[src/rtl/mem_arbiter.sv]
`default_nettype none
// ============================================================================
// Module   : mem_arbiter
// Purpose  : Arbitrates a loader port and an instruction-fetch port onto one
//            single-port RAM, with loader lock and a bounded starvation window.
// Revision : 1.0
// ============================================================================
module mem_arbiter #(
    parameter int ADDR_W   = 9,
    parameter int DATA_W   = 32,
    parameter int MAX_LOCK = 16
) (
    input  logic              clock,
    input  logic              reset_n,
    input  logic              ld_req,
    input  logic              ld_wr,
    input  logic              ld_lock,
    input  logic [ADDR_W-1:0] ld_addr,
    input  logic [DATA_W-1:0] ld_wdata,
    output logic              ld_gnt,
    output logic              ld_rvalid,
    input  logic              if_req,
    input  logic [ADDR_W-1:0] if_addr,
    output logic              if_gnt,
    output logic              if_rvalid,
    output logic [DATA_W-1:0] rdata,
    output logic [ADDR_W-1:0] ram_addr,
    output logic              ram_wr,
    output logic              ram_rd,
    output logic [DATA_W-1:0] ram_wdata,
    input  logic [DATA_W-1:0] ram_rdata
);

    localparam int              CNT_W      = $clog2(MAX_LOCK + 1);
    localparam logic            c_OWNER_IF = 1'b0;
    localparam logic            c_OWNER_LD = 1'b1;
    localparam logic [CNT_W-1:0] c_LOCK_MAX = CNT_W'(MAX_LOCK);

    logic             r_last_owner;
    logic [CNT_W-1:0] r_lock_cnt;
    logic             r_ld_rvalid;
    logic             r_if_rvalid;
    logic             w_ld_gnt;
    logic             w_if_gnt;

    // Grants are gated by reset_n so nothing reaches the RAM while reset is held.
    always_comb begin
        w_ld_gnt = 1'b0;
        w_if_gnt = 1'b0;
        if (reset_n) begin
            if (ld_req && !if_req) begin
                w_ld_gnt = 1'b1;
            end else if (if_req && !ld_req) begin
                w_if_gnt = 1'b1;
            end else if (ld_req && if_req) begin
                if (r_lock_cnt == c_LOCK_MAX) begin
                    w_if_gnt = 1'b1;
                end else if (ld_lock && (r_last_owner == c_OWNER_LD)) begin
                    w_ld_gnt = 1'b1;
                end else if (r_last_owner == c_OWNER_LD) begin
                    w_if_gnt = 1'b1;
                end else begin
                    w_ld_gnt = 1'b1;
                end
            end
        end
    end

    always_comb begin
        ram_addr  = '0;
        ram_wdata = '0;
        ram_wr    = 1'b0;
        ram_rd    = 1'b0;
        if (w_ld_gnt) begin
            ram_addr  = ld_addr;
            ram_wdata = ld_wdata;
            ram_wr    = ld_wr;
            ram_rd    = ~ld_wr;
        end else if (w_if_gnt) begin
            ram_addr  = if_addr;
            ram_rd    = 1'b1;
        end
    end

    always_ff @(posedge clock or negedge reset_n) begin
        if (!reset_n) begin
            r_last_owner <= c_OWNER_IF;
            r_lock_cnt   <= '0;
            r_ld_rvalid  <= 1'b0;
            r_if_rvalid  <= 1'b0;
        end else begin
            r_ld_rvalid <= w_ld_gnt & ~ld_wr;
            r_if_rvalid <= w_if_gnt;

            if (w_ld_gnt) begin
                r_last_owner <= c_OWNER_LD;
            end else if (w_if_gnt) begin
                r_last_owner <= c_OWNER_IF;
            end

            // Only contended locked loader grants count toward the yield bound.
            if (w_if_gnt || !ld_lock || !ld_req) begin
                r_lock_cnt <= '0;
            end else if (w_ld_gnt && if_req && (r_lock_cnt != c_LOCK_MAX)) begin
                r_lock_cnt <= r_lock_cnt + CNT_W'(1);
            end
        end
    end

    assign ld_gnt    = w_ld_gnt;
    assign if_gnt    = w_if_gnt;
    assign ld_rvalid = r_ld_rvalid;
    assign if_rvalid = r_if_rvalid;
    assign rdata     = ram_rdata;

endmodule
`default_nettype wire

[config.mk]
export PLATFORM = ihp-sg13g2
export DESIGN_NAME = mem_arbiter
export DESIGN_NICKNAME = d
export VERILOG_FILES = /design/src/rtl/mem_arbiter.sv
export SDC_FILE = /design/constraint.sdc
export NUM_CORES = 1
export LEC_CHECK = 0
export BUFFER_PORTS_ARGS = -buffer_cell sg13g2_buf_4
export CAP_MARGIN = 25
export CELL_PAD_IN_SITES_DETAIL_PLACEMENT = 2
export CELL_PAD_IN_SITES_GLOBAL_PLACEMENT = 2
export CORE_ASPECT_RATIO = 1.2
export CORE_MARGIN = 35
export CORE_UTILIZATION = 14
export CTS_CLUSTER_SIZE = 7
export DETAILED_ROUTE_END_ITERATION = 10
export PLACE_DENSITY_LB_ADDON = 0.1
export SLEW_MARGIN = 30
export SYNTH_ARGS = -nofsm -noshare
export SYNTH_HDL_FRONTEND = slang
export SYNTH_SLANG_ARGS = --single-unit
[constraint.sdc]
create_clock -name clock -period 2.7 [get_ports clock]
set_clock_uncertainty 0.2 [all_clocks]
set_input_delay 0 -clock clock [delete_from_list [all_inputs] [get_ports clock]]
set_output_delay 0 -clock clock [all_outputs]
set_load 0.03 [all_outputs]
[ihp-sg13g2_excerpts/config.mk]
# Excerpt of ihp-sg13g2/config.mk
# A value set with ?= is a default, which the design's own settings replace.
export DONT_USE_CELLS += \
sg13g2_lgcp_1 \
sg13g2_sighold \
sg13g2_slgcp_1 \
sg13g2_dfrbp_2
export IO_PLACER_V ?= Metal2
export IO_PLACER_H ?= Metal3
export CORE_MARGIN ?= 17.5
export PLACE_DENSITY ?= 0.65
export MIN_ROUTING_LAYER    ?= Metal2
export MAX_ROUTING_LAYER    ?= Metal5
[ihp-sg13g2_excerpts/tech.lef]
# Excerpt of ihp-sg13g2/lef/sg13g2_tech.lef
LAYER Metal2
  TYPE ROUTING ;
  DIRECTION VERTICAL ;
  PITCH 0.48 ;
  WIDTH 0.20 ;
END Metal2
LAYER Metal3
  TYPE ROUTING ;
  DIRECTION HORIZONTAL ;
  PITCH 0.42 ;
  WIDTH 0.20 ;
END Metal3
LAYER Metal4
  TYPE ROUTING ;
  DIRECTION VERTICAL ;
  PITCH 0.48 ;
  WIDTH 0.20 ;
END Metal4
LAYER Metal5
  TYPE ROUTING ;
  DIRECTION HORIZONTAL ;
  PITCH 0.42 ;
  WIDTH 0.20 ;
END Metal5
# Excerpt of ihp-sg13g2/lef/sg13g2_stdcell.lef
SITE CoreSite
  CLASS CORE ;
  SIZE 0.48 BY 3.78 ;
END CoreSite
[ihp-sg13g2_excerpts/setRC.tcl]
# Excerpt of ihp-sg13g2/setRC.tcl
# kohm/um and pF/um, for estimates until the routed wires are extracted.
set_layer_rc -layer Metal2 -resistance 2.53519E-03 -capacitance 1.69121E-04
set_layer_rc -layer Metal3 -resistance 1.54329E-03 -capacitance 1.82832E-04
set_layer_rc -layer Metal4 -resistance 6.31424E-04 -capacitance 1.66454E-04
set_layer_rc -layer Metal5 -resistance 6.84051E-04 -capacitance 8.57431E-05
set_wire_rc -signal -resistance 2.07259E-03 -capacitance 1.73072E-04
set_wire_rc -clock -resistance 2.48603E-03 -capacitance 1.44812E-04
[ihp-sg13g2_excerpts/cells.lib]
/* Excerpt of the cell library that the flow read, with its values unchanged. It holds, for a
   selection of cell families, the type with the most total area after synthesis of the first run.
   Some cells of the worst setup path after synthesis of the first run are included. Some of that
   path's arcs have their delay table, with only the index points near the path's slews and loads.
   Further tables are examples, with their first few index points only. Other cells, attributes and
   tables are omitted. */
/* ihp-sg13g2/lib/sg13g2_stdcell_typ_1p20V_25C.lib */
library (sg13g2_stdcell_typ_1p20V_25C) {
  delay_model : table_lookup;
  capacitive_load_unit (1,pf);
  leakage_power_unit : "1pW";
  time_unit : "1ns";
  voltage_unit : "1V";
  nom_temperature : 25;
  nom_voltage : 1.2;
  operating_conditions (sg13g2_stdcell_typ_1p20V_25C) {
    process : 1;
    temperature : 25;
    voltage : 1.2;
  }
  power_lut_template (POWER_7x7ds1) {
    variable_1 : input_transition_time;
    variable_2 : total_output_net_capacitance;
  }
  lu_table_template (TIMING_DELAY_7x7ds1) {
    variable_1 : input_net_transition;
    variable_2 : total_output_net_capacitance;
  }
  power_lut_template (passive_POWER_7x1ds1) {
    variable_1 : input_transition_time;
  }
  cell (sg13g2_and2_1) {
    area : 9.072;
    cell_leakage_power : 137.61;
    pin (X) {
      direction : "output";
      function : "(A*B)";
      max_capacitance : 0.3;
      internal_power () {
        related_pin : "B";
        rise_power (POWER_7x7ds1) {
          index_1 ("0.0186, 0.0966");
          index_2 ("0.001, 0.0234, 0.039");
          values ( \
            "0.00794628, 0.00835555, 0.00835794", \
            "0.00769558, 0.00806195, 0.00815991" \
          );
        }
      }
    }
    pin (A) {
      direction : "input";
      capacitance : 0.00254256;
      rise_capacitance : 0.00254437;
      fall_capacitance : 0.00254074;
    }
    pin (B) {
      direction : "input";
      capacitance : 0.00253612;
      rise_capacitance : 0.0025895;
      fall_capacitance : 0.00248274;
    }
  }
  cell (sg13g2_buf_1) {
    area : 7.2576;
    cell_leakage_power : 110.317;
    pin (X) {
      direction : "output";
      function : "A";
      max_capacitance : 0.3;
    }
    pin (A) {
      direction : "input";
      capacitance : 0.00226339;
      rise_capacitance : 0.00229273;
      fall_capacitance : 0.00223405;
    }
  }
  cell (sg13g2_buf_4) {
    area : 14.5152;
    pin (X) {
      direction : "output";
      function : "A";
      max_capacitance : 1.2;
      timing () {
        related_pin : "A";
        timing_sense : positive_unate;
        timing_type : combinational;
        cell_rise (TIMING_DELAY_7x7ds1) {
          index_1 ("0.0966, 0.174");
          index_2 ("0.001, 0.0936, 0.156");
          values ( \
            "0.112562, 0.189354, 0.233147", \
            "0.142069, 0.221334, 0.264958" \
          );
        }
      }
    }
    pin (A) {
      direction : "input";
      capacitance : 0.00370215;
      rise_capacitance : 0.0038592;
      fall_capacitance : 0.00354511;
    }
  }
  cell (sg13g2_dfrbpq_1) {
    area : 48.9888;
    cell_leakage_power : 510.516;
    pin (Q) {
      direction : "output";
      function : "IQ";
      max_capacitance : 0.3;
      timing () {
        related_pin : "CLK";
        timing_sense : non_unate;
        timing_type : rising_edge;
        cell_fall (TIMING_DELAY_7x7ds1) {
          index_1 ("0.0186, 0.0966");
          index_2 ("0.001, 0.0234");
          values ( \
            "0.154285, 0.209118", \
            "0.191894, 0.246853" \
          );
        }
      }
    }
    pin (CLK) {
      direction : "input";
      capacitance : 0.00276968;
      rise_capacitance : 0.00296935;
      fall_capacitance : 0.00253673;
      internal_power () {
        rise_power (passive_POWER_7x1ds1) {
          index_1 ("0.0186, 0.0966, 0.174");
          values ( \
            "0.0110468, 0.0106605, 0.0106869" \
          );
        }
      }
    }
    pin (D) {
      direction : "input";
      capacitance : 0.00141962;
      rise_capacitance : 0.00140953;
      fall_capacitance : 0.00142972;
    }
    pin (RESET_B) {
      direction : "input";
      capacitance : 0.00508666;
      rise_capacitance : 0.00509659;
      fall_capacitance : 0.00507838;
    }
    ff (IQ,IQN) {
      clear : "RESET_B'";
      clocked_on : "CLK";
      next_state : "D";
    }
  }
  cell (sg13g2_inv_1) {
    area : 5.4432;
    pin (Y) {
      direction : "output";
      function : "!(A)";
      max_capacitance : 0.3;
      timing () {
        related_pin : "A";
        timing_sense : negative_unate;
        timing_type : combinational;
        cell_rise (TIMING_DELAY_7x7ds1) {
          index_1 ("0.0186, 0.0966");
          index_2 ("0.001, 0.0234, 0.039");
          values ( \
            "0.0205647, 0.0848969, 0.128137", \
            "0.0398334, 0.127379, 0.172342" \
          );
        }
      }
    }
    pin (A) {
      direction : "input";
      capacitance : 0.00286745;
      rise_capacitance : 0.0029192;
      fall_capacitance : 0.00281571;
    }
  }
  cell (sg13g2_nor2_1) {
    area : 7.2576;
    pin (Y) {
      direction : "output";
      function : "!(A+B)";
      max_capacitance : 0.3;
      timing () {
        related_pin : "A";
        timing_sense : negative_unate;
        timing_type : combinational;
        cell_fall (TIMING_DELAY_7x7ds1) {
          index_1 ("0.0186, 0.0966, 0.174");
          index_2 ("0.001, 0.0234");
          values ( \
            "0.025147, 0.0766595", \
            "0.0514367, 0.123247", \
            "0.0665129, 0.158645" \
          );
        }
      }
    }
    pin (A) {
      direction : "input";
      capacitance : 0.00304068;
      rise_capacitance : 0.00301218;
      fall_capacitance : 0.00306918;
    }
    pin (B) {
      direction : "input";
      capacitance : 0.00291906;
      rise_capacitance : 0.00299277;
      fall_capacitance : 0.00284534;
    }
  }
  cell (sg13g2_nor4_2) {
    area : 21.7728;
    pin (Y) {
      direction : "output";
      function : "!(A+B+C+D)";
      max_capacitance : 0.6;
      timing () {
        related_pin : "C";
        timing_sense : negative_unate;
        timing_type : combinational;
        cell_rise (TIMING_DELAY_7x7ds1) {
          index_1 ("0.0186, 0.0966, 0.174");
          index_2 ("0.001, 0.0468");
          values ( \
            "0.0914896, 0.366506", \
            "0.115165, 0.392629", \
            "0.13108, 0.416917" \
          );
        }
      }
    }
    pin (A) {
      direction : "input";
      capacitance : 0.00575888;
      rise_capacitance : 0.00569235;
      fall_capacitance : 0.0058254;
    }
    pin (B) {
      direction : "input";
      capacitance : 0.00571716;
      rise_capacitance : 0.00569981;
      fall_capacitance : 0.0057345;
    }
    pin (C) {
      direction : "input";
      capacitance : 0.00567206;
      rise_capacitance : 0.00570015;
      fall_capacitance : 0.00564397;
    }
    pin (D) {
      direction : "input";
      capacitance : 0.00553397;
      rise_capacitance : 0.00571868;
      fall_capacitance : 0.00534926;
    }
  }
  cell (sg13g2_o21ai_1) {
    area : 9.072;
    cell_leakage_power : 126.64;
    pin (Y) {
      direction : "output";
      function : "!((A1+A2)*B1)";
      max_capacitance : 0.3;
    }
    pin (A1) {
      direction : "input";
      capacitance : 0.00337155;
      rise_capacitance : 0.00346418;
      fall_capacitance : 0.00327892;
    }
    pin (A2) {
      direction : "input";
      capacitance : 0.0033406;
      rise_capacitance : 0.00352754;
      fall_capacitance : 0.00315366;
    }
    pin (B1) {
      direction : "input";
      capacitance : 0.00320963;
      rise_capacitance : 0.00329962;
      fall_capacitance : 0.00311964;
    }
  }
  cell (sg13g2_or2_1) {
    area : 9.072;
    pin (X) {
      direction : "output";
      function : "(A+B)";
      max_capacitance : 0.3;
      timing () {
        related_pin : "B";
        timing_sense : positive_unate;
        timing_type : combinational;
        cell_fall (TIMING_DELAY_7x7ds1) {
          index_1 ("0.0186, 0.0966");
          index_2 ("0.001, 0.0234, 0.039");
          values ( \
            "0.0860163, 0.150795, 0.186651", \
            "0.117977, 0.183621, 0.219802" \
          );
        }
      }
    }
    pin (A) {
      direction : "input";
      capacitance : 0.00246875;
      rise_capacitance : 0.0024593;
      fall_capacitance : 0.00247819;
    }
    pin (B) {
      direction : "input";
      capacitance : 0.00229712;
      rise_capacitance : 0.00234896;
      fall_capacitance : 0.00224527;
    }
  }
}
Cells and area after synthesis of the first run, for the excerpt's cell types
Instances and area: dfrbpq_1 (count 8, total area 391.9 um^2); and2_1 (count 34, total area 308.4 um^2); buf_1 (count 32, total area 232.2 um^2); o21ai_1 (count 20, total area 181.4 um^2); inv_1 (count 11, total area 59.9 um^2); nor2_1 (count 7, total area 50.8 um^2); buf_4 (count 2, total area 29.0 um^2); nor4_2 (count 1, total area 21.8 um^2); or2_1 (count 1, total area 9.1 um^2); other types (14) (count 29, total area 339.3 um^2); total (count 145, total area 1623.9 um^2).

Cell delays on the worst setup path before layout of the first run
OpenSTA, ideal clock, no wires.

Kind: register to register. Launch clock arrival: 0.0000 ns.

Arc by arc: dfrbpq_1 (timing arc CLK->Q, edges rise->fall, slew at the input 0.0000 ns, fanout 5, output load 0.0166 pF, arc delay 0.1835 ns, arrival at the output 0.1835 ns); or2_1 (timing arc B->X, edges fall->fall, slew at the input 0.0592 ns, fanout 2, output load 0.0079 pF, arc delay 0.1228 ns, arrival at the output 0.3063 ns); nor4_2 (timing arc C->Y, edges fall->rise, slew at the input 0.0428 ns, fanout 2, output load 0.0061 pF, arc delay 0.1297 ns, arrival at the output 0.4360 ns); buf_4 (timing arc A->X, edges rise->rise, slew at the input 0.1255 ns, fanout 10, output load 0.0342 pF, arc delay 0.1514 ns, arrival at the output 0.5874 ns); nor2_1 (timing arc A->Y, edges rise->fall, slew at the input 0.0544 ns, fanout 2, output load 0.0059 pF, arc delay 0.0506 ns, arrival at the output 0.6380 ns); inv_1 (timing arc A->Y, edges fall->rise, slew at the input 0.0544 ns, fanout 2, output load 0.0314 pF, arc delay 0.1270 ns, arrival at the output 0.7650 ns).

Data arrival time: 0.7650 ns. Data required time: 2.3465 ns. Path slack: 1.5814 ns.

==> results.sh, run 1 <==
export IMPL_outcome="complete, no violations"
export IMPL_timing_hold_violations_final=0
export IMPL_worstPathArrival_ps=1420
export IMPL_ios=167
export IMPL_drt_vias_per_instance=4.92
export IMPL_synth_commonest_cells="34 x and2_1, 32 x buf_1, 20 x o21ai_1"
export IMPL_drive_above_1_share_pct=41.8
export IMPL_fin_cells=261
export IMPL_critPathLaunchType="input port"
export IMPL_clk_latency_ps=170
export IMPL_cts_sinks=8
export IMPL_synth_area_per_cell_sq_um=11.2
export IMPL_cts_setup_buffers=0
export IMPL_synth_area_top_cells="dfrbpq_1 24%, and2_1 19%, buf_1 14%, o21ai_1 11%, buf_8 4.4%"
export IMPL_cts_buffers=3
export IMPL_hpwl_um=8640
export IMPL_drv_cap=0
export IMPL_synth_area_sq_um=1620
export IMPL_antenna_found_initial=0
export IMPL_leakagePower_uw=0.504
export IMPL_powerDensity_nw_per_um2=130
export IMPL_finalSetupViolCount=0
export IMPL_yosys_warnings=1
export IMPL_crit_path_end_kind="primary output"
export IMPL_dpl_cell_count=218
export IMPL_rsz0062_at_grt="no"
export IMPL_drtIter0Drc=39
export IMPL_grt_pass1_wl_um=16500
export IMPL_nets=351
export IMPL_min_period_ps=1620
export IMPL_firstDrtPassIters=4
export IMPL_coreArea_sq_um=11100
export IMPL_clock_path_buffers=2
export IMPL_yosys_area_top_type="dfrbpq_1"
export IMPL_place_congestion=0.603
export IMPL_worst_ir_drop_vdd_uv=416
export IMPL_grt_max_degree=9
export IMPL_drc_errors=0
export IMPL_cp_max_fo=8
export IMPL_tritoncts="built"
export IMPL_start_util_pct=14.6
export IMPL_fp_dieH_um=188
export IMPL_tapCellCount=0
export IMPL_synth_fp_nets=233
export IMPL_rows=30
export IMPL_max_freq_mhz=616
export IMPL_insertedDiodeCount=0
export IMPL_die_w_um=168
export IMPL_required_ps=2500
export IMPL_htree_num_levels=1
export IMPL_synthCells=145
export IMPL_syn_to_final_growth_pct=117
export IMPL_yosysMostFrequentCell="and2_1"
export IMPL_ctsRootBufferMaster="buf_4"
export IMPL_slew_headroom_pct=91.6
export IMPL_critical_path_class="in -> out"
export IMPL_portBuffers=102
export IMPL_ys_types=23
export IMPL_wire_per_inst_um=47.5
export IMPL_worst_slew_pin_slew_ps=212
export IMPL_grt_pass1_vias=1500
export IMPL_num_vias=1283
export IMPL_final_max_slew_viol_count=0
export IMPL_hp_class="in -> out"
export IMPL_netlist_area_leader_share_pct=24.1
export IMPL_ant_nets=0
export IMPL_fin_tns_setup_ps=0
export IMPL_finalWirelength_um=12400
export IMPL_dieArea_sq_um=31600
export IMPL_num_fill_cells=793
export IMPL_drv_fanout=0
export IMPL_gr_total_overflow=0
export IMPL_yosysSeqAreaShare_pct=24.1
export IMPL_ys_flop_type="dfrbpq_1"
export IMPL_fin_crit_sh_pct=60.1
export IMPL_r2r_slack_ps=1450
export IMPL_grtUsageTotal_pct=5.09
export IMPL_yosys_register_bits=8
placed cells by master (no fill, tap or decap), types with 2 or more instances in the layout:
master / netlist / layout
buf_4: 2 / 105
dlygate4sd3_1: 0 / 40
and2_1: 34 / 34
o21ai_1: 20 / 20
inv_1: 11 / 11
dfrbpq_1: 8 / 8
buf_1: 32 / 8
nor2_1: 7 / 7
nand2_1: 5 / 5
nand2b_1: 4 / 4
a21oi_1: 4 / 4
xor2_1: 2 / 2
nand3_1: 2 / 2
xnor2_1: 2 / 2
per-layer routing:
metal   wire length [um]  up-vias  GRT usage, %  part of all wire, %
Metal5                 0        -             0                    0
Metal4                 7        0             0                0.056
Metal3              6640        6          9.37                   54
Metal2              5750      613          11.1                   46
Metal1                 -      664             -                    -
worst max-delay path, cell delays in order:
cell           delay, ps
dlygate4sd3_1        350
buf_4                120
nand2_1               60
a21oi_1              100
nand2_2              150
inv_4                 70
buf_1                150
buf_1                180
and2_1               130
buf_4                120
logic make-up (layout without fill, tap and decap cells):
group                  after synthesis  in the layout  share of synthesized area [%]
buffers and inverters               49            165                           24.8
AO/OA/AOI/OAI                       26             26                           15.1
flip-flops                           8              8                           24.1
AND/OR/NAND/NOR                     58             58                           32.4
XOR/XNOR                             4              4                           3.58
area by class of cell:
| class | count | area (sq um) | area share, % |
|---|---|---|---|
| Clock buffer | 3 | 43.5 | 1.23 |
| Multi-Input combinational cell | 88 | 829 | 23.5 |
| Timing Repair Buffer | 150 | 2190 | 62.1 |
| Sequential cell | 8 | 392 | 11.1 |
| Inverter | 12 | 70.8 | 2.01 |
sequential cells by signal (all words and copies together) (netlist names):
signal        cells
if_rvalid         1
ld_rvalid         1
r_last_owner      1
r_lock_cnt        5
worst paths after layout:
path / end / from / cells past startpoint
min in group asynchronous: ld_rvalid / reset_n / 2
max in group asynchronous: r_lock_cnt[0] / reset_n / 3
hold / removal: ram_wdata[8] / ld_wdata[8] / 3
setup reg to reg: if_rvalid / r_lock_cnt[2] / 5
setup / recovery: ram_wdata[16] / reset_n / 10
hold reg to reg: r_last_owner / r_last_owner / 1
stage by stage:
step / setup WS (ps) / instance area [sq um] / total power (uW) / hold WS, ps / utilization (%)
CTS: 1030 / 3530 / 463 / 12.5 / 31.8
global placement: 1350 / 2830 / 324 / -200 / 25.5
global route: 912 / 3530 / 478 / 19.6 / 31.8
floorplan: 1580 / 1620 / 264 / -144 / -
detailed placement: 1290 / 2830 / 327 / -200 / 25.5
finish: 1080 / 3530 / 457 / 8.37 / 31.8
power by group:
group / switching, uW / internal (uW)
combinational: 108 / 113
clock: 29.4 / 40.7
sequential: 1.63 / 164
timing repair:
item	in CTS	in global routing
hold buffers	40	0
endpoints found under the hold margin	42	0
resized for setup	0	0
Note: power is estimated with default switching activity, not from simulation.
==> run 2: changes to the inputs <==
- CORE_UTILIZATION: 14 -> 13
- clock period: 2.7 -> 1.5 ns (I/O delays scaled with it)
==> run 2 against run 1 <==
Against the previous run:
- combinational power is 82% higher
- via count is 1.2% higher
- non-clock buffer count rose by 5
- sequential share of layout area fell by 0.15 points
- setup slack lost 980 ps
- first-iteration DRC count shrank 51%
- die area up 4.6%
- global-route usage decreased by 0.24 points
- routed wire length about the same
- critical path depth shrank 2
- worst hold slack is essentially flat
==> results.sh, run 2 (synthesized netlist as in run 1, its figures left out) <==
export IMPL_outcome="complete, no violations"
export IMPL_critPathLaunchType="input port"
export IMPL_reg2reg_depth=5
export IMPL_max_freq_mhz=714
export IMPL_clock_path_buffers=2
export IMPL_min_from="ld_wdata[26]"
export IMPL_crit_chain="dlygate4sd3_1 -> buf_4 -> nand2_1 -> a21oi_1 -> nand2_2 -> buf_1 -> o21ai_1 -> buf_4"
export IMPL_finalSetupViolCount=0
export IMPL_min_delay_path_depth=3
export IMPL_largest_reg_flops=5
export IMPL_crit_slowest_cell="dlygate4sd3_1"
export IMPL_critical_path_class="in -> out"
export IMPL_holdPathEnd="ram_wdata[26]"
export IMPL_worstPathArrival_ps=1200
export IMPL_finalWirelength_um=12400
export IMPL_cp_max_fo=8
export IMPL_wire_per_inst_um=46.6
export IMPL_p_int_uw=576
export IMPL_r2r_start="r_lock_cnt[2]"
export IMPL_place_congestion=0.608
export IMPL_combPwrFrac_pct=48.6
export IMPL_sw_frac_of_total_pct=30.4
export IMPL_drive_above_1_share_pct=44.0
export IMPL_postLayoutCoreUtil_pct=30.1
export IMPL_crit_path_end_kind="primary output"
export IMPL_rsz0062_at_grt="no"
export IMPL_drv_cap=0
export IMPL_syn_to_final_growth_pct=121
export IMPL_fp_dieH_um=192
export IMPL_p_sw_uw=252
export IMPL_grt_pass1_vias=1495
export IMPL_ant_nets=0
export IMPL_p_total_uw=828
export IMPL_worst_ir_drop_vdd_uv=707
export IMPL_drv_fanout=0
export IMPL_max_stage_delay_ps=360
export IMPL_nets=356
export IMPL_final_cell_mix="107 x buf_4, 40 x dlygate4sd3_1, 34 x and2_1"
export IMPL_holdWs_ps=8.75
export IMPL_portBuffers=102
export IMPL_hp_class="in -> out"
export IMPL_firstDrtPassIters=4
export IMPL_hpwl_um=8730
export IMPL_tritoncts="built"
export IMPL_cts_buffers=3
export IMPL_rows=31
export IMPL_grt_pass1_wl_um=16200
export IMPL_drtIter0Drc=19
export IMPL_clkPwrFrac_pct=15.3
export IMPL_crit_top_cell="buf_4"
export IMPL_fin_crit_sh_pct=93.3
export IMPL_r2r_slack_ps=310
export IMPL_leakagePower_uw=0.553
export IMPL_final_common_cell="buf_4"
export IMPL_cp_top_family="buffers and inverters"
export IMPL_r2r_end="ld_rvalid"
export IMPL_final_max_slew_viol_count=0
export IMPL_powerDensity_nw_per_um2=231
export IMPL_cts_sinks=8
export IMPL_path_buf_inv=4
export IMPL_drc_errors=0
export IMPL_drt_vias_per_instance=4.88
export IMPL_ios=167
export IMPL_clk_latency_ps=160
export IMPL_required_ps=1300
export IMPL_htree_num_levels=1
export IMPL_min_period_ps=1400
export IMPL_slew_headroom_pct=92.4
export IMPL_coreArea_sq_um=11900
export IMPL_insertedDiodeCount=0
export IMPL_start_util_pct=13.6
export IMPL_p_seq_share_pct=36.1
export IMPL_tapCellCount=0
export IMPL_grt_max_degree=9
export IMPL_dieArea_sq_um=33100
export IMPL_max_flop_register="r_lock_cnt"
export IMPL_gr_total_overflow=0
export IMPL_num_vias=1299
export IMPL_ctsRootBufferMaster="buf_4"
export IMPL_num_fill_cells=854
export IMPL_fin_tns_setup_ps=0
export IMPL_die_w_um=172
export IMPL_worst_slew_pin_slew_ps=190
export IMPL_timing_hold_violations_final=0
export IMPL_grtUsageTotal_pct=4.85
export IMPL_antenna_found_initial=0
-- run 2: power groups by stage --
stage / logic [uW] / registers, uW / clock network (uW)
6_report: 403 / 299 / 127
5_1_grt: 428 / 299 / 140
4_1_cts: 407 / 299 / 130
3_5_place_dp: 288 / 302 / 0
3_3_place_gp: 285 / 302 / 0
2_1_floorplan: 172 / 303 / 0
-- run 2: worst max path at each step --
stage                             start            end  cells after the start  slack [ps]
after floorplan           r_lock_cnt[2]      if_rvalid                      5         380
after global routing             ld_req  ram_wdata[16]                     10           3
after CTS                        ld_req  ram_wdata[15]                     10           1
final                            ld_req    ram_addr[3]                      8         100
after global placement    r_lock_cnt[1]  ram_wdata[18]                      8         220
after detailed placement  r_lock_cnt[1]  ram_wdata[19]                      8         190
-- run 2: cell type report --
| class | count | area, sq um | area share (%) |
|---|---|---|---|
| repair buffers | 155 | 2250 | 62.6 |
| multi-input cells | 88 | 835 | 23.2 |
| flip-flops and latches | 8 | 394 | 11.0 |
| inverters | 12 | 70.8 | 1.97 |
| clock buffers | 3 | 43.5 | 1.21 |
-- run 2: repair_timing --
item	4_1_cts	5_1_grt
pin swaps	0	2
hold endpoints to repair	43	0
setup endpoints to repair	1	22
resized for setup	1	8
hold buffers	40	0
setup buffers	0	4
-- run 2: metrics by stage --
stage | instance area [sq um] | cells | setup slack [ps]
floorplan | 1620 | 145 | 381
global placement | 2840 | 219 | 223
detailed placement | 2840 | 219 | 190
CTS | 3540 | 262 | 1.01
global route | 3590 | 266 | 2.90
finish | 3590 | 266 | 100
-- run 2: worst reg2reg max path, delay by kind of cell (launching register included) --
kind / cells / stage delay (ps)
flip-flops: 1 / 220
AND/OR/NAND/NOR: 4 / 460
buffers and inverters: 1 / 200
-- run 2: per-layer routing --
metal / global-route usage (%) / routed length, um / share of wire, %
Metal2: 10.8 / 5890 / 48
Metal3: 8.76 / 6470 / 52
Metal4: 0 / 36 / 0.29
Metal5: 0 / 0 / 0
==> run 3: changes to the inputs <==
- clock period: 1.5 -> 1.3 ns (I/O delays scaled with it)
==> run 3 against run 2 <==
Against the previous run:
- the run now ends with negative hold slack, negative setup slack unresolved
- cell count grew 3.4%
- die area stayed put
- worst hold slack got worse by 40 ps
- clock-buffer cell count stayed put
- combinational power is 25% higher
- sequential cell count is the same
- first-iteration DRC count increased to 2.9 times the previous value
- sequential power up 15%
- critical path depth did not move
- routed wire length grew 1.4%
==> results.sh, run 3 (synthesized netlist as in run 1, its figures left out) <==
export IMPL_outcome="finished, violations left"
export IMPL_failed_checks="negative hold slack, negative setup slack"
export IMPL_worst_slew_pin_slew_ps=210
export IMPL_final_common_cell="buf_4"
export IMPL_cp_top_family="simple AND/OR/NAND/NOR gates"
export IMPL_crit_chain="or2_1 -> or4_1 -> nand2_2 -> inv_4 -> buf_8 -> buf_8 -> and2_1 -> buf_4"
export IMPL_fp_dieH_um=192
export IMPL_wl_metal3_um=6790
export IMPL_coreArea_sq_um=11900
export IMPL_sw_frac_of_total_pct=29.7
export IMPL_antenna_found_initial=0
export IMPL_drv_fanout=0
export IMPL_htree_num_levels=1
export IMPL_gr_total_overflow=0
export IMPL_holdWs_ps=-30.9
export IMPL_required_ps=1100
export IMPL_timing_hold_violations_final=3
export IMPL_ant_nets=0
export IMPL_wire_per_inst_um=45.7
export IMPL_place_congestion=0.612
export IMPL_leakagePower_uw=0.541
export IMPL_drt_metal2_wl_um=5700
export IMPL_wl_metal4_um=81
export IMPL_path_buf_inv=4
export IMPL_insertedDiodeCount=0
export IMPL_final_max_slew_viol_count=0
export IMPL_finalSetupViolCount=29
export IMPL_num_vias=1336
export IMPL_crit_top_cell="buf_8"
export IMPL_ctsRootBufferMaster="buf_4"
export IMPL_tritoncts="built"
export IMPL_final_cell_mix="98 x buf_4, 38 x dlygate4sd3_1, 32 x and2_1"
export IMPL_tapCellCount=0
export IMPL_hp_class="in -> reg"
export IMPL_crit_slowest_cell="or4_1"
export IMPL_fin_area_sq_um=3870
export IMPL_fin_crit_sh_pct=102
export IMPL_powerDensity_nw_per_um2=257
export IMPL_post_place_ws_ps=66.6
export IMPL_cts_sinks=8
export IMPL_syn_to_final_growth_pct=138
export IMPL_critical_path_class="reg -> out"
export IMPL_drt_vias_per_instance=4.86
export IMPL_drtIter0Drc=55
export IMPL_firstDrtPassIters=4
export IMPL_fin_tns_setup_ps=-359
export IMPL_crit_path_end_kind="primary output"
export IMPL_worstPathArrival_ps=1130
export IMPL_rsz0062_at_grt="yes"
export IMPL_rows=31
export IMPL_hpwl_um=8760
export IMPL_min_period_ps=1330
export IMPL_grt_pass1_vias=1503
export IMPL_max_stage_delay_ps=220
export IMPL_postLayoutCoreUtil_pct=32.4
export IMPL_clk_latency_ps=170
export IMPL_drive_above_1_share_pct=46.9
export IMPL_portBuffers=102
export IMPL_combPwrFrac_pct=50.6
export IMPL_clkPwrFrac_pct=14.7
export IMPL_slew_headroom_pct=91.6
export IMPL_drc_errors=0
export IMPL_p_int_uw=697
export IMPL_grt_max_degree=9
export IMPL_placed_area_sq_um=2890
export IMPL_worst_ir_drop_vdd_uv=4460
export IMPL_worst_slack_ps=-27.1
export IMPL_critPathLaunchType="flop"
export IMPL_start_util_pct=13.6
export IMPL_p_sw_uw=295
export IMPL_largest_reg_flops=5
export IMPL_nets=365
export IMPL_finalWirelength_um=12600
export IMPL_dieArea_sq_um=33100
export IMPL_p_seq_share_pct=34.7
export IMPL_grtUsageTotal_pct=4.91
export IMPL_grt_pass1_wl_um=16200
export IMPL_max_freq_mhz=754
export IMPL_ios=167
export IMPL_drv_cap=0
export IMPL_max_flop_register="r_lock_cnt"
export IMPL_cts_buffers=3
export IMPL_die_w_um=172
export IMPL_clock_path_buffers=2
export IMPL_num_fill_cells=848
export IMPL_cts_reportedPaths_clkPinSlew_ps=40
export IMPL_cp_max_fo=7
==> run 3: cell count changes in the layout (fill, tap and decap cells not counted), moves of 2 or more <==
cell	previous run	this run
buf_4	107	98
and2_2	0	2
and2_1	34	32
nor2_1	7	5
dlygate4sd3_1	40	38
buf_8	0	15
buf_1	7	10
nor2_2	0	2
==> run 3: per-stage QoR <==
step                power, uW  hold WS [ps]  instances
CTS                       980         -80.0        269
global route             1040          13.9        275
floorplan                 549          -144        145
detailed placement        683          -200        224
finish                    993         -30.9        275
global placement          677          -200        224
==> run 3: path summary, 6_finish.rpt <==
path                               startpoint            end  slack (ps)  cells past startpoint
worst max-delay path            r_lock_cnt[2]  ram_wdata[14]         -30                      8
worst min-delay path                   ld_req  r_lock_cnt[4]         -30                      4
worst max register to register  r_lock_cnt[2]      ld_rvalid         190                      6
worst min register to register   r_last_owner   r_last_owner         130                      1
max in group asynchronous             reset_n      ld_rvalid         580                      2
min in group asynchronous             reset_n  r_lock_cnt[4]          30                      2
==> run 3: layer usage <==
layer	GRT usage, %	part of all wire, %
Metal5	0	0
Metal4	0	0.64
Metal3	9.19	54
Metal2	10.5	45
==> run 3: cell type report <==
| cell class | count | area (sq um) | share of cell area [%] |
|---|---|---|---|
| inverter | 12 | 72.6 | 1.88 |
| clock buffer | 3 | 43.5 | 1.13 |
| timing repair buffer | 164 | 2520 | 65.1 |
| multi-input combinational | 88 | 840 | 21.7 |
| sequential | 8 | 394 | 10.2 |
==> run 3: worst min-delay path, cell delays in order <==
cell	delay, ps
buf_4	70
and2_1	110
nand2b_1	80
nor2_1	40
==> run 3: what timing repair did <==
item | in CTS | in global routing
pin swaps | 7 | 13
hold buffers | 37 | 2
setup buffers | 5 | 5
endpoints found under the hold margin | 43 | 3
resized for setup | 15 | 20
endpoints found under the setup margin | 39 | 42
==> run 3: power groups by stage <==
stage / Clock [uW] / Sequential, uW / Combinational (uW)
2_1_floorplan: 0 / 350 / 199
3_3_place_gp: 0 / 348 / 329
3_5_place_dp: 0 / 348 / 335
4_1_cts: 154 / 344 / 482
5_1_grt: 163 / 345 / 533
6_report: 146 / 345 / 503
